[config.mk]
export PLATFORM = asap7
export DESIGN_NAME = io_mcl_sequencer
export DESIGN_NICKNAME = d
export VERILOG_FILES = /design/src/rtl/io_dcd_pkg.sv /design/src/rtl/io_sync_filter.sv /design/src/rtl/io_mcl_sequencer.sv
export SDC_FILE = /design/constraint.sdc
export NUM_CORES = 1
export LEC_CHECK = 0
export BUFFER_PORTS_ARGS = -buffer_cell BUFx2_ASAP7_75t_R
export CORE_UTILIZATION = 55
export CORNER = WC
export DETAILED_ROUTE_END_ITERATION = 12
export GPL_TIMING_DRIVEN = 0
export HOLD_SLACK_MARGIN = 2.0
export PLACE_DENSITY = 0.85
export SYNTH_ARGS = -nofsm -noshare
export SYNTH_HDL_FRONTEND = slang
export SYNTH_SLANG_ARGS = --single-unit
[constraint.sdc]
# times in ps, capacitances in fF
create_clock -name sysclk -period 420 [get_ports sysclk]
set_input_delay 21 -clock sysclk [delete_from_list [all_inputs] [get_ports sysclk]]
set_output_delay 21 -clock sysclk [all_outputs]
set_load 1 [all_outputs]
[src/rtl/io_dcd_pkg.sv]
// Shared definitions for the IO decode area: sequencer state encoding and default timings.
package io_dcd_pkg;

   localparam int unsigned SeqStateW    = 2;
   localparam int unsigned PorCyclesDef = 568;

   typedef enum logic [SeqStateW-1:0] {
      StPor   = 2'd0,
      StRun   = 2'd1,
      StMcl   = 2'd2,
      StPfail = 2'd3
   } seq_state_e;

   function automatic logic [7:0] sat_inc8(input logic [7:0] v);
      return (v == 8'hFF) ? v : v + 8'd1;
   endfunction

endpackage

[src/rtl/io_sync_filter.sv]
// Two-flop synchroniser followed by a debouncer: the output follows the synchronised input
// only after COUNT consecutive samples disagree with it.
module io_sync_filter #(
   parameter int unsigned COUNT   = 8,
   parameter logic        RST_VAL = 1'b0
) (
   input  logic sysclk,
   input  logic sys_rst,
   input  logic din,
   output logic dout
);

   localparam int unsigned CW = $clog2(COUNT + 1);

   logic          sync1_q;
   logic          sync2_q;
   logic          filt_q;
   logic [CW-1:0] cnt_q;

   always_ff @(posedge sysclk or posedge sys_rst) begin
      if (sys_rst) begin
         sync1_q <= RST_VAL;
         sync2_q <= RST_VAL;
         filt_q  <= RST_VAL;
         cnt_q   <= '0;
      end else begin
         sync1_q <= din;
         sync2_q <= sync1_q;
         // Any agreeing sample restarts the run of disagreeing ones.
         if (sync2_q == filt_q) begin
            cnt_q <= '0;
         end else if (cnt_q == CW'(COUNT - 1)) begin
            filt_q <= sync2_q;
            cnt_q  <= '0;
         end else begin
            cnt_q <= cnt_q + 1'b1;
         end
      end
   end

   assign dout = filt_q;

endmodule

[src/rtl/io_mcl_sequencer.sv]
// Power-on / master-clear sequencer driving DGA CLOSC, PWCL and POWSENSE.
// Define IO_MCL_EVTCNT_EN to add saturating MCL / power-fail event counters.
module io_mcl_sequencer
   import io_dcd_pkg::*;
#(
   parameter int unsigned POR_CYCLES = PorCyclesDef,
   parameter int unsigned MCL_CYCLES = 16,
   parameter int unsigned PF_FILTER  = 8,
   parameter int unsigned CNT_W      = 11
) (
   input  logic                 sysclk,
   input  logic                 sys_rst,
   input  logic                 OSCCL_n,
   input  logic                 SWMCL_n,
   input  logic                 OPCLCS,
   input  logic                 POWSENSE_n,
   output logic                 POR_ACTIVE,
   output logic                 CLOSC,
   output logic                 PWCL,
   output logic                 POWSENSE,
   output logic                 MCL_BUSY,
   output logic [SeqStateW-1:0] SEQ_STATE
`ifdef IO_MCL_EVTCNT_EN
   ,
   output logic [7:0]           MCL_EVTCNT,
   output logic [7:0]           PF_EVTCNT
`endif
);

   localparam logic [CNT_W-1:0] POR_LOAD = CNT_W'(POR_CYCLES - 1);
   localparam logic [CNT_W-1:0] MCL_LOAD = CNT_W'(MCL_CYCLES - 1);

   seq_state_e       state_q;
   logic [CNT_W-1:0] cnt_q;
   logic             por_active_q;
   logic             pwcl_q;
   logic             busy_q;
   logic             pf_raw;
   logic             pf_filt;
   logic             req;

   assign pf_raw = ~POWSENSE_n;
   assign req    = ~SWMCL_n | OPCLCS;

   io_sync_filter #(
      .COUNT   (PF_FILTER),
      .RST_VAL (1'b0)
   ) u_pf_filter (
      .sysclk  (sysclk),
      .sys_rst (sys_rst),
      .din     (pf_raw),
      .dout    (pf_filt)
   );

   // Output flops are updated together with the state so they always match it.
   always_ff @(posedge sysclk or posedge sys_rst) begin
      if (sys_rst) begin
         state_q      <= StPor;
         cnt_q        <= POR_LOAD;
         por_active_q <= 1'b1;
         pwcl_q       <= 1'b1;
         busy_q       <= 1'b1;
      end else begin
         unique case (state_q)
            StPor: begin
               if (cnt_q == '0) begin
                  state_q      <= StRun;
                  por_active_q <= 1'b0;
                  pwcl_q       <= 1'b0;
                  busy_q       <= 1'b0;
               end else begin
                  cnt_q <= cnt_q - 1'b1;
               end
            end
            StRun: begin
               if (pf_filt) begin
                  state_q <= StPfail;
                  pwcl_q  <= 1'b1;
                  busy_q  <= 1'b1;
               end else if (req) begin
                  state_q <= StMcl;
                  cnt_q   <= MCL_LOAD;
                  pwcl_q  <= 1'b1;
                  busy_q  <= 1'b1;
               end
            end
            StMcl: begin
               if (pf_filt) begin
                  state_q <= StPfail;
               end else if (cnt_q != '0) begin
                  cnt_q <= cnt_q - 1'b1;
               end else if (!req) begin
                  state_q <= StRun;
                  pwcl_q  <= 1'b0;
                  busy_q  <= 1'b0;
               end
            end
            StPfail: begin
               // Power return always takes a full restart.
               if (!pf_filt) begin
                  state_q      <= StPor;
                  cnt_q        <= POR_LOAD;
                  por_active_q <= 1'b1;
               end
            end
            default: begin
               state_q      <= StPor;
               cnt_q        <= POR_LOAD;
               por_active_q <= 1'b1;
               pwcl_q       <= 1'b1;
               busy_q       <= 1'b1;
            end
         endcase
      end
   end

   assign POR_ACTIVE = por_active_q;
   assign CLOSC      = por_active_q | ~OSCCL_n;
   assign PWCL       = pwcl_q;
   assign POWSENSE   = pf_filt;
   assign MCL_BUSY   = busy_q;
   assign SEQ_STATE  = state_q;

`ifdef IO_MCL_EVTCNT_EN
   logic [7:0] mcl_evt_q;
   logic [7:0] pf_evt_q;

   always_ff @(posedge sysclk or posedge sys_rst) begin
      if (sys_rst) begin
         mcl_evt_q <= '0;
         pf_evt_q  <= '0;
      end else begin
         if (state_q == StRun && !pf_filt && req) begin
            mcl_evt_q <= sat_inc8(mcl_evt_q);
         end
         if ((state_q == StRun || state_q == StMcl) && pf_filt) begin
            pf_evt_q <= sat_inc8(pf_evt_q);
         end
      end
   end

   assign MCL_EVTCNT = mcl_evt_q;
   assign PF_EVTCNT  = pf_evt_q;
`endif

endmodule

# Yosys cells after proc, flatten, opt, wreduce, memory -nomap -nowiden
# Cells that the tools add are included.
dict set report word_totals {
  regBits 22
  in_bits 6
  output_inout_bits 7
  elab_cells 69
}
dict set report op_classes {
  n_addsub 2
  eq_ne 17
  n_mux 26
  n_bitwise 6
  reduce_logical 10
}
# cell count
set ops {}
lappend ops {{2-to-1 mux 11 bit} 6}
lappend ops {{case mux 11 bit (4 select lines)} 1}
lappend ops {{!= test 2 bit (second input constant)} 9}
lappend ops {{2-to-1 mux 2 bit} 7}
lappend ops {{AND reduction 6 bit} 2}
lappend ops {{zero test 11 bit} 1}
lappend ops {{nonzero test 11 bit} 1}
lappend ops {{subtractor 11 x 1 -> 11 bit (second input constant)} 1}
lappend ops {{!= test 3 x 2 -> 1 bit (second input constant)} 3}
lappend ops {{2-to-1 mux 4 bit} 2}
lappend ops {{case mux 2 bit (4 select lines)} 1}
lappend ops {{2-to-1 mux 1 bit} 7}
lappend ops {{AND reduction 5 bit} 1}
lappend ops {{adder 4 x 1 -> 4 bit (second input constant)} 1}
lappend ops {{== test 2 bit (second input constant)} 2}
lappend ops {{== test 4 x 3 -> 1 bit (second input constant)} 1}
lappend ops {{NOT 1 bit} 4}
lappend ops {{case mux 1 bit (3 select lines)} 1}
lappend ops {{AND reduction 3 bit} 1}
lappend ops {{nonzero test 3 bit} 1}
lappend ops {{== test 2 x 1 -> 1 bit (second input constant)} 1}
lappend ops {{zero test 2 bit} 1}
lappend ops {{OR 1 bit} 2}
lappend ops {{case mux 1 bit (2 select lines)} 1}
lappend ops {{other kinds (3)} 3}

# Depth between registers and ports, before layout
# Gate-level depths: netlist of run 1.
dict set report depth {
  word_depth 6
  ltp_mapped 7
  ltp_nobuf 5
}

# Cells and area by module
# From an unflattened synthesis of run 1, not the netlist that was laid out.
dict set report hier_totals {
  hier_cells 131
  hier_area_um2 19.552
}
# mod instances cells_per_inst area_each_um2 seq_area_each_um2
set by_module_without_submodules {}
lappend by_module_without_submodules {io_mcl_sequencer 1 108 15.499 5.686}
lappend by_module_without_submodules {io_sync_filter 1 23 4.053 2.654}

# Worst setup path after synthesis of run 1
# No wires, ideal clock.
dict set report synth_path {
  path_type {reg2reg}
  startpoint {register cnt_q[1]}
  endpoint {register state_q[0] (netlist: SEQ_STATE[0])}
  arrival_ps 366.0
  required_time_ps 386.0
  path_slack_ps 20.0
  path_stages_with_launch 6
  path_buffers 0
  period_less_slack_ps 400.0
  path_cell_list {DFFASRHQNx1 -> AND5x1 -> AND5x1 -> AND3x1 -> AO32x1 -> AO21x2}
}
dict set report synth_between {
  elab_chain_len 3
}
# item line
set synth_rtl {}
lappend synth_rtl {{start: declaration} io_mcl_sequencer.sv:34} ;# logic [CNT_W-1:0] cnt_q;
lappend synth_rtl {{start signal: assignment} io_mcl_sequencer.sv:72} ;# cnt_q <= cnt_q - 1'b1;
lappend synth_rtl {{start signal: assignment} io_mcl_sequencer.sv:91} ;# cnt_q <= cnt_q - 1'b1;
lappend synth_rtl {{nonzero test 11 bit or zero test 11 bit (tied branches)} {io_mcl_sequencer.sv:90, io_mcl_sequencer.sv:66}}
lappend synth_rtl {{!= test 3 x 2 -> 1 bit (no source line) or != test 2 bit (tied branches)} n/a}
lappend synth_rtl {{AND reduction 5 bit (no source line) *} n/a}
lappend synth_rtl {{end signal: assignment} io_mcl_sequencer.sv:89} ;# state_q <= StPfail;
lappend synth_rtl {{end signal: assignment} io_mcl_sequencer.sv:93} ;# state_q <= StRun;
lappend synth_rtl {{end signal: assignment} io_mcl_sequencer.sv:101} ;# state_q <= StPor;
lappend synth_rtl {{end: declaration} io_mcl_sequencer.sv:33} ;# seq_state_e state_q;
# Mark *: on every way between the ends. The rest lies on a longest branch, timed or not.
# A chain may end at the register's enable or synchronous reset.

# Worst setup path in the final report of run 1
dict set report layout_path {
  startpoint {register cnt_q[0]}
  endpoint {register cnt_q[9]}
}
dict set report layout_between {
  elab_chain_len 4
}
# item line
set layout_rtl {}
lappend layout_rtl {{subtractor 11 x 1 -> 11 bit} {io_mcl_sequencer.sv:72, io_mcl_sequencer.sv:91}}
lappend layout_rtl {{2-to-1 mux 11 bit} io_mcl_sequencer.sv:90} ;# end else if (cnt_q != '0) begin
lappend layout_rtl {{2-to-1 mux 11 bit} io_mcl_sequencer.sv:88} ;# if (pf_filt) begin
lappend layout_rtl {{case mux 11 bit (4 select lines)} io_mcl_sequencer.sv:64} ;# unique case (state_q)
# Several ways; a longest one is shown, not always the timed one. The select of a mux whose other input is x is not followed.

==> summary.md, run 1 <==
| Metric | Value |
|---|---|
| Max_cap viols | `0` |
| Placed Area | `approximately 21 um2` |
| CTS tree | `done` |
| Critical path's slowest cell | `DFFASRHQNx1` |
| All-Layer GR Usage | `0.0682` |
| Final setup viols | `0` |
| Global route hottest layer | `M2` |
| Clock Skew | `between 6 and 7 ps` |
| Final Hold Viols | `0` |
| Worst hold-check path type | `input pin to async pin` |
| Worst Path Buf+Inv | `1` |
| Status | `completed` |
| NetSw | `approximately 0.000028 W` |
| Placed insts | `between 150 and 200` |
| Startpoint types | `flop` |
| Commonest non-fill, non-tap cells in the layout | `32 x BUFx2, 22 x DFFASRHQNx1, 22 x TIEHIx1` |
| Synth Register Bits | `22` |
| Worst-path fanout max | `10` |
| Cell Pwr Density | `around 3700 mW/mm2` |
| Fillers | `158` |
| Crit-path leading delay family | `simple AND/OR/NAND/NOR gates` |
| CP Data Arrival Time | `454 ps` |
| Synthesized cell area | `roughly 18 um2` |
| DP HPWL | `~230 um` |
| H-tree depth | `1` |
| Initial core utilization | `0.583` |
| Antenna cells | `0` |
| Post-Syn Area per Cell | `~0.14 um2` |
| Synthesis-to-layout area growth | `27.7%` |
| 1st-iter DRT viols | `29` |
| TritonCTS buffer count | `3` |
| GR Overflow Total | `0` |
| Detail Route Antenna Nets | `0` |
| Share of layout cells above drive strength 1 | `0.356` |
| IO Pins | `13` |
| Clock tree root buffer cell | `BUFx2` |
| Routed len/inst | `approximately 1.5 um` |
| M3 Track Usage GR | `0.140` |
| Largest net degree at the start of global routing | `14` |
| Slowest stage delay, CP | `between 100 and 150 ps` |
| Maximum clock frequency | `~2.4 GHz` |
| Global Route M2 Usage | `0.153` |
| DRC errors left | `0` |
| Clk pin slew, worst setup/hold paths | `62 ps` |
| Core area | `roughly 31 um2` |
| Non-filler cells, final | `~220` |
| M4 usage | `0.0191` |
| P_int | `0.0000554 W` |
| Vias in the first global route | `~1300` |
| Most common cell after layout, fill and taps aside | `BUFx2` |
| Final worst-path cycle share | `0.980` |
| Worst reg2reg path depth | `6` |
| Final GP Congestion | `a little over 0.5` |
| Worst R2R Setup Slack | `around 8.5 ps` |
| CTS sink cnt | `22` |
| Synth cell types | `26` |
| Slew @ Worst Pin | `roughly 130 ps` |
| Part of the power in combinational logic | `0.217` |
| Design area | `22.8 um2` |
| Critical path endpoint category | `flop` |
| Setup TNS | `0 ps` |
| Slew headroom | `0.609` |
| Design Power | `0.0000833 W` |
| PortBufs | `12` |
| Synth Warn # | `1` |
| Wirelength, routed | `around 330 um` |
| Mapped Cells | `124` |
| Die ar. | `between 50 and 60 um2` |
| Die H | `approximately 7.7 um` |
| DRT Pass-1 Iters | `2` |
| Crit-path cells | `AND3x2 > AND4x2 > AOI21x1 > BUFx6f > OA21x2 > OAI21x1` |
| Period minus WS final | `~410 ps` |
| Final Max Tran Viols | `0` |
| DR vias | `around 1400` |
| Switching share of power | `0.332` |
| Worst R2R Start | `cnt_q[0]` |
| Clock Latency Late Sink | `slightly above 70 ps` |
| Clock power share | `0.265` |
| Die Span X | `a little under 8 um` |
| Crit Path Class | `flop to flop` |
| R2R Path End | `cnt_q[9]` |
| Flop pwr share | `0.518` |
| NumNets Final | `~180` |
| Clock buffer depth | `2` |
| Levels on crit path | `6` |
| Routed vias/inst | `approximately 6.4` |
| Leakage | `267 nW` |
| Sequential fraction of the synthesis area | `0.467` |
| Maximum vdd drop | `0.00362 V` |
| Std cell rows | `20` |
| Worst Path Required | `about 460 ps` |
| First-pass GRT wire length | `between 500 and 600 um` |
-- worst reg2reg max path, delay by kind of cell (launching register included) --
kind,cells,stage delay (ps)
and+or+nand+nor,2,138
DFF,1,118
AOI/OAI and AO/OA,3,83
buffers and inverters,1,44
-- cells in the mapped netlist, drive strengths merged --
master / n / share of area
AOI21: 6 / 0.039
OA211: 2 / 0.013
OR3: 3 / 0.015
TIEHI: 1 / 0.0025
AOI211: 2 / 0.020
OAI21: 6 / 0.039
NAND2: 3 / 0.015
AND5: 3 / 0.020
AO21: 13 / 0.065
OA22: 1 / 0.0082
XOR2: 2 / 0.018
OA21: 9 / 0.051
BUF: 6 / 0.033
AND2: 5 / 0.028
AO32: 1 / 0.0065
AND4: 9 / 0.052
OR2: 1 / 0.0049
DFFASRHQN: 22 / 0.47
AND3: 7 / 0.034
INV: 17 / 0.042
OAI22: 1 / 0.0082
NOR2: 4 / 0.020
-- per-layer routing --
layer / up-vias / wire length (um)
M4: 10 / 31
M1: 517 / -
M2: 769 / 113
M7: - / 0
M3: 94 / 175
M6: 0 / 0
M5: 0 / 6
-- repair_timing --
item / in CTS / in global routing
cloned: 0 / 0
hold buffers: 5 / 0
hold endpoints to repair: 7 / 0
endpoints found under the setup margin: 3 / 2
setup buffers: 4 / 5
gates resized for setup: 0 / 3
-- sequential cells by signal, indices dropped and copies added (netlist names) --
register             count
u_pf_filter.dout         1
cnt_q                   11
u_pf_filter.cnt_q        4
SEQ_STATE                2
POR_ACTIVE               1
u_pf_filter.sync2_q      1
MCL_BUSY                 1
u_pf_filter.sync1_q      1
-- power by group through the flow --
stage                     combinational (W)  sequential, W  clock [W]
after global routing              0.0000188      0.0000433  0.0000237
after CTS                         0.0000180      0.0000431  0.0000221
after detailed placement          0.0000173      0.0000442          0
after floorplan                   0.0000137      0.0000437          0
final                             0.0000181      0.0000431  0.0000221
after global placement            0.0000162      0.0000440          0
-- stage by stage --
step	worst slack, ps	utilization	hold slack, ps
global placement	0.185	0.680	32.0
detailed placement	-8.01	0.689	32.4
floorplan	20.0	-	8.54
CTS	0.358	0.720	3.60
finish	8.50	0.744	4.18
global route	-1.60	0.744	4.05
-- logic make-up (layout without fill, tap and decap cells) --
| group | after synthesis | in the layout | share of synthesized area |
|---|---|---|---|
| compound gates | 41 | 41 | 0.250 |
| xor+xnor | 2 | 2 | 0.0180 |
| buf+inv | 23 | 55 | 0.0743 |
| flops | 22 | 22 | 0.467 |
| other cells | 1 | 22 | 0.00245 |
| simple gates | 35 | 35 | 0.188 |
-- how the worst max path moves through the flow --
stage | slack [ps] | start | end
6_report | 9 | cnt_q[0] | cnt_q[9]
5_1_grt | -2 | cnt_q[1] | cnt_q[9]
4_1_cts | 0.4 | cnt_q[3] | SEQ_STATE[0]
3_5_place_dp | -8 | cnt_q[1] | SEQ_STATE[0]
3_3_place_gp | 0.2 | cnt_q[1] | SEQ_STATE[0]
2_1_floorplan | 20 | cnt_q[1] | SEQ_STATE[0]
-- layout make-up --
cell class | count | area, um2 | share of cell area
Sequential cell | 22 | 8.34 | 0.366
Tap cell | 40 | 1.17 | 0.0512
Multi-Input combinational cell | 78 | 8.50 | 0.373
Timing Repair Buffer | 28 | 2.20 | 0.0966
Inverter | 17 | 0.744 | 0.0326
Clock buffer | 3 | 0.219 | 0.00960
Tie cell | 22 | 0.962 | 0.0422
Clock inverter | 1 | 0.0729 | 0.00320
Buffer | 6 | 0.583 | 0.0256
(Power assumes the default switching activity.)
==> run 2, diff against run 1 <==
--- a/config.mk
+++ b/config.mk
@@ -11,7 +11,8 @@
 export DETAILED_ROUTE_END_ITERATION = 12
 export GPL_TIMING_DRIVEN = 0
 export HOLD_SLACK_MARGIN = 2.0
-export PLACE_DENSITY = 0.85
+export PLACE_DENSITY_LB_ADDON = 0.15
 export SYNTH_ARGS = -nofsm -noshare
 export SYNTH_HDL_FRONTEND = slang
 export SYNTH_SLANG_ARGS = --single-unit
+export TNS_END_PERCENT = 100
==> run 2 against run 1 <==
- worst hold slack improved by 4.3 ps
- register-to-register slack lost 6 ps
- power decreased by 0.33%
- clock skew grew 0.75 ps
- sequential power hardly changed
- combinational power hardly changed
- critical path type unchanged
==> summary.md, run 2 (synthesis results as in run 1) <==
| Metric | Value |
|---|---|
| Cell Pwr Density | `3690 mW/mm2 (+1.0%)` |
| Maximum vdd drop | `0.00318 V (-12%)` |
| Max_cap viols | `0 (unchanged)` |
| R2R Path End | `SEQ_STATE[0]` |
| Worst R2R Setup Slack | `3 ps (-6 ps)` |
| Reg with most FFs | `cnt_q` |
| Routed len/inst | `1.48 um (-1.7%)` |
| Slew headroom | `0.596 (-0.0131)` |
| Commonest non-fill, non-tap cells in the layout | `30 x BUFx2, 22 x DFFASRHQNx1, 22 x TIEHIx1` |
| Leakage | `262 nW (-1.9%)` |
| Detail Route Antenna Nets | `0 (unchanged)` |
| Synthesis-to-layout area growth | `26.0%` |
| Final setup viols | `0 (unchanged)` |
| IO Pins | `13 (unchanged)` |
| Initial core utilization | `0.583 (unchanged)` |
| PortBufs | `12 (unchanged)` |
| TritonCTS buffer count | `3 (unchanged)` |
| Startpoint types | `flop` |
| Status | `completed` |
| Design area | `22.5 um2 (-1.3%)` |
| Max reg flops | `11 (unchanged)` |
| Std cell rows | `20 (unchanged)` |
| Worst-path fanout max | `5 (-5)` |
| Critical path endpoint category | `flop` |
| Maximum clock frequency | `2.40 GHz (-1.4%)` |
| Clock buffer depth | `2 (unchanged)` |
| CTS tree | `done` |
| Slowest stage delay, CP | `121 ps (+3 ps)` |
| Final GP Congestion | `0.495 (-3.3%)` |
| Die Span X | `7.70 um (unchanged)` |
| Antenna cells | `0 (unchanged)` |
| H-tree depth | `1 (unchanged)` |
| Die ar. | `59.2 um2 (unchanged)` |
| Critical path origin | `cnt_q[4]` |
| Placed insts | `199 (unchanged)` |
| Clock Skew | `7.59 ps (+0.754 ps)` |
| DRT Pass-1 Iters | `2 (unchanged)` |
| GR Overflow Total | `0 (unchanged)` |
| Register area | `8.34 um2 (unchanged)` |
| Place WS | `-4.61 ps (+3.40 ps)` |
| CP Data Arrival Time | `466 ps (+12 ps)` |
| Clock Latency Late Sink | `73 ps (about the same)` |
| Clk pin slew, worst setup/hold paths | `61 ps (about the same)` |
| Worst Path Required | `468 ps (+6 ps)` |
| Crit-path cells | `AND5x2 > AND5x1 > AND3x1 > AO32x1 > AO21x2` |
| Largest net degree at the start of global routing | `14 (unchanged)` |
| Final worst-path cycle share | `0.993 (+0.0134)` |
| Area occupied by multi-input gates | `8.43 um2 (-0.86%)` |
| Design Power | `0.0000830 W (-0.33%)` |
| NumNets Final | `181 (-1.6%)` |
| CTS sink cnt | `22 (unchanged)` |
| Placed Area | `21.1 um2 (unchanged)` |
| Non-filler cells, final | `214 (-1.4%)` |
| Clock tree root buffer cell | `BUFx2` |
| Worst R2R Start | `cnt_q[4]` |
| Worst reg2reg path depth | `5 (-1)` |
| Final core utilization | `0.734 (-0.0100)` |
| Wirelength, routed | `317 um (-3.1%)` |
| Die H | `7.70 um (unchanged)` |
| 1st-iter DRT viols | `80 (+180%)` |
| DR vias | `1335 (-4.0%)` |
| Slew @ Worst Pin | `129 ps (+4.20 ps)` |
| Worst hold-check path type | `input pin to async pin` |
| Final Hold Viols | `0 (unchanged)` |
| Vias in the first global route | `1213 (-3.4%)` |
| DP HPWL | `238 um (+3.6%)` |
| First-pass GRT wire length | `530 um (unchanged)` |
| Period minus WS final | `417 ps (+5.64 ps)` |
| All-Layer GR Usage | `0.0684 (+0.000230)` |
| Critical path's slowest cell | `DFFASRHQNx1` |
| Final Max Tran Viols | `0 (unchanged)` |
| Share of layout cells above drive strength 1 | `0.339 (-0.0169)` |
| Most common cell after layout, fill and taps aside | `BUFx2` |
| Setup crit end | `SEQ_STATE[0]` |
| Routed vias/inst | `6.24 (-2.6%)` |
| Crit Path Class | `flop to flop` |
| Core area | `30.6 um2 (unchanged)` |
| Setup WS post-layout | `2.86 ps (-5.64 ps)` |
| DRC errors left | `0 (unchanged)` |
| Fillers | `161 (+1.9%)` |
## run 2: cell count changes in the layout (fill, tap and decap cells not counted), sizes merged
cell	before	now
BUF	37	34
## run 2: worst max-delay path: cells and delay by family, from the launching register on
family,cells,cell delay (ps)
flip-flops,1,121
AND/OR/NAND/NOR,3,208
AO/OA/AOI/OAI,2,65
## run 2: what timing repair did
| item | 4_1_cts | 5_1_grt |
|---|---|---|
| hold buffers | 5 | 0 |
| setup endpoints to repair | 4 | 3 |
| gates resized for setup | 1 | 2 |
| setup buffers | 3 | 3 |
| hold endpoints to repair | 7 | 0 |
## run 2: cell type report
type,instances,area share
Tap cell,40,0.0519
Multi-Input combinational cell,78,0.375
Clock buffer,3,0.00973
Tie cell,22,0.0428
Inverter,17,0.0331
Buffer,6,0.0259
Clock inverter,1,0.00324
Timing Repair Buffer,25,0.0875
Sequential cell,22,0.371
## run 2: layer usage
layer | wire length, um | GRT usage | share of wire | vias up
M7 | 0 | 0 | 0 | -
M6 | 0 | 0 | 0 | 0
M5 | 8 | 0.0260 | 0.025 | 0
M4 | 30 | 0.0191 | 0.095 | 8
M3 | 160 | 0.134 | 0.50 | 72
M2 | 118 | 0.156 | 0.37 | 744
M1 | - | - | - | 511
## run 2: worst min-delay path by stage
stage          slack (ps)                    to  startpoint  cells past startpoint
6_report                8  u_pf_filter.cnt_q[1]     sys_rst                      4
5_1_grt                 4   u_pf_filter.sync1_q     sys_rst                      4
3_5_place_dp           32   u_pf_filter.sync1_q  POWSENSE_n                      2
4_1_cts                 6   u_pf_filter.sync1_q     sys_rst                      4
3_3_place_gp           32   u_pf_filter.sync1_q  POWSENSE_n                      2
2_1_floorplan           9   u_pf_filter.sync1_q  POWSENSE_n                      1
## run 2: stage by stage
step | setup TNS, ps | hold WS [ps]
2_1_floorplan | 0 | 8.54
3_3_place_gp | -3.64 | 32.1
3_5_place_dp | -8.05 | 32.3
4_1_cts | 0 | 5.78
5_1_grt | -1.81 | 4.33
6_report | 0 | 8.44
## run 2: power breakdown
part / switching, W / leakage, nW / total (W) / internal [W]
clock network: 0.0000154 / 3.89 / 0.0000220 / 0.00000664
logic: 0.00000825 / 207 / 0.0000179 / 0.00000941
registers: 0.00000374 / 51.0 / 0.0000431 / 0.0000393
total: 0.0000274 / 262 / 0.0000830 / 0.0000554
==> run 3, diff against run 2 <==
--- a/config.mk
+++ b/config.mk
@@ -6,6 +6,7 @@
 export NUM_CORES = 1
 export LEC_CHECK = 0
 export BUFFER_PORTS_ARGS = -buffer_cell BUFx2_ASAP7_75t_R
+export CORE_ASPECT_RATIO = 1.5
 export CORE_UTILIZATION = 55
 export CORNER = WC
 export DETAILED_ROUTE_END_ITERATION = 12
==> run 3 against run 2 <==
- cell count grew 6.1%
- clock skew grew 0.14 ps
- register-to-register slack gained 6 ps
- fmax grew 1.6%
- critical path depth grew 1
- design area grew 1.8%
- worst hold slack lost 3.6 ps
- count of clock-buffer cells in the layout is the same
- sequential power is essentially flat
==> summary.md, run 3 (synthesis results as in run 1) <==
| Metric | Value |
|---|---|
| Wirelength, routed | `318 um (+0.32%)` |
| Setup TNS | `0 ps (unchanged)` |
| Max_cap viols | `0 (unchanged)` |
| Period minus WS final | `411 ps (-6.41 ps)` |
| Die H | `8.98 um (+17%)` |
| DRT Pass-1 Iters | `2 (unchanged)` |
| Commonest non-fill, non-tap cells in the layout | `33 x BUFx2, 22 x DFFASRHQNx1, 22 x TIEHIx1` |
| P_int | `0.0000553 W (about the same)` |
| Routed vias/inst | `6.08 (-2.5%)` |
| Place WS | `-5.17 ps (-0.558 ps)` |
| CP Data Arrival Time | `453 ps (-13 ps)` |
| Final setup viols | `0 (unchanged)` |
| PortBufs | `12 (unchanged)` |
| Share of layout cells above drive strength 1 | `0.350 (+0.0112)` |
| Final worst-path cycle share | `0.978 (-0.0153)` |
| All-Layer GR Usage | `0.0682 (-0.000244)` |
| TritonCTS buffer count | `3 (unchanged)` |
| Final Max Tran Viols | `0 (unchanged)` |
| Final GP Congestion | `0.485 (-2.0%)` |
| Leakage | `265 nW (+1.2%)` |
| Worst Path Required | `462 ps (-6 ps)` |
| Most common cell after layout, fill and taps aside | `BUFx2` |
| Initial core utilization | `0.576 (-0.00687)` |
| Switching share of power | `0.322 (-0.00726)` |
| Synthesis-to-layout area growth | `28.3%` |
| NumNets Final | `184 (+1.7%)` |
| Part of the power in combinational logic | `0.216 (about the same)` |
| Status | `completed` |
| Largest net degree at the start of global routing | `14 (unchanged)` |
| Startpoint types | `flop` |
| NetSw | `0.0000265 W (-3.3%)` |
| Detail Route Antenna Nets | `0 (unchanged)` |
| Vias in the first global route | `1257 (+3.6%)` |
| Die ar. | `59.7 um2 (+0.77%)` |
| Clock tree root buffer cell | `BUFx2` |
| Worst-path fanout max | `10 (+5)` |
| Critical path endpoint category | `flop` |
| Max reg flops | `11 (unchanged)` |
| Final Hold Viols | `0 (unchanged)` |
| Die Span X | `6.65 um (-14%)` |
| DR vias | `1380 (+3.4%)` |
| Slew headroom | `0.615 (+0.0195)` |
| Clock power share | `0.261 (-0.004)` |
| CTS tree | `done` |
| Clock Latency Late Sink | `72 ps (about the same)` |
| Slew @ Worst Pin | `123 ps (-6.22 ps)` |
| First-pass GRT wire length | `526 um (-0.75%)` |
| IO Pins | `13 (unchanged)` |
| DP HPWL | `233 um (-1.9%)` |
| Cell Pwr Density | `3590 mW/mm2 (-2.9%)` |
| Antenna cells | `0 (unchanged)` |
| 1st-iter DRT viols | `30 (-63%)` |
| Crit Path Class | `flop to flop` |
| DRC errors left | `0 (unchanged)` |
| Routed len/inst | `1.40 um (-5.4%)` |
| Clock Skew | `7.73 ps (+0.138 ps)` |
| Std cell rows | `25 (+25%)` |
| Reg with most FFs | `cnt_q` |
| Worst reg2reg path depth | `6 (+1)` |
| Core area | `31.0 um2 (+1.2%)` |
| Maximum vdd drop | `0.00198 V (-38%)` |
| Worst hold-check path type | `input pin to async pin` |
| H-tree depth | `1 (unchanged)` |
| Maximum clock frequency | `2.43 GHz (+1.6%)` |
| CTS sink cnt | `22 (unchanged)` |
| Clk pin slew, worst setup/hold paths | `59 ps (-2 ps)` |
| Setup WS post-layout | `9.27 ps (+6.41 ps)` |
| Flop pwr share | `0.523 (+0.004)` |
| Clock buffer depth | `2 (unchanged)` |
| GR Overflow Total | `0 (unchanged)` |
| Final core utilization | `0.739 (+0.00454)` |
run 3: changes by cell type in the layout (fill, tap and decap cells not counted), sizes merged:
cell	change
BUF	+3
run 3: final timing paths:
kind	start	endpoint	slack, ps
setup / recovery	cnt_q[0]	cnt_q[9]	9
hold / removal	sys_rst	cnt_q[6]	5
setup reg to reg	cnt_q[0]	cnt_q[9]	9
hold reg to reg	u_pf_filter.sync1_q	u_pf_filter.sync2_q	67
max in group asynchronous	sys_rst	POR_ACTIVE	310
min in group sysclk	POWSENSE_n	u_pf_filter.sync1_q	15
run 3: power by group through the flow:
| stage | Combinational [W] | Clock [W] | Sequential (W) |
|---|---|---|---|
| finish | 0.0000177 | 0.0000214 | 0.0000429 |
| global route | 0.0000189 | 0.0000227 | 0.0000433 |
| CTS | 0.0000178 | 0.0000219 | 0.0000430 |
| detailed placement | 0.0000170 | 0 | 0.0000442 |
| global placement | 0.0000163 | 0 | 0.0000441 |
| floorplan | 0.0000137 | 0 | 0.0000437 |
run 3: layout make-up:
type | instances | area [um2]
Sequential cell | 22 | 8.34
Multi-Input combinational cell | 78 | 8.33
Fill cell | 170 | 8.09
Timing Repair Buffer | 28 | 2.19
Tap cell | 50 | 1.46
Tie cell | 22 | 0.962
Inverter | 17 | 0.744
Buffer | 6 | 0.583
Clock buffer | 3 | 0.219
Clock inverter | 1 | 0.0729
run 3: timing repair:
action	CTS	global route
resized for setup	0	2
hold buffers	5	0
setup buffers	3	6
endpoints found under the hold margin	7	0
setup endpoints to repair	5	2
run 3: worst max-delay path, cell delays in order (launching register included):
cell	delay, ps
DFFASRHQNx1	115
AND3x2	67
AND4x2	70
AOI21x1	33
BUFx6f	43
OA21x2	32
OAI21x1	17
run 3: stage by stage:
stage / area (um2) / hold WS, ps / power [W] / std cells
2_1_floorplan: 18.8 / 8.54 / 0.0000575 / 145
3_3_place_gp: 21.1 / 31.9 / 0.0000603 / 207
3_5_place_dp: 21.4 / 32.3 / 0.0000612 / 209
4_1_cts: 22.3 / 4.36 / 0.0000826 / 221
5_1_grt: 22.9 / 5.49 / 0.0000849 / 227
6_report: 22.9 / 4.79 / 0.0000821 / 227
run 3: per-layer routing:
layer / up-vias / global-route usage / routed length [um]
M1: 517 / - / -
M2: 755 / 0.130 / 96
M3: 98 / 0.159 / 181
M4: 10 / 0.0175 / 34
M5: 0 / 0.0192 / 6
M6: 0 / 0 / 0
M7: - / 0 / 0
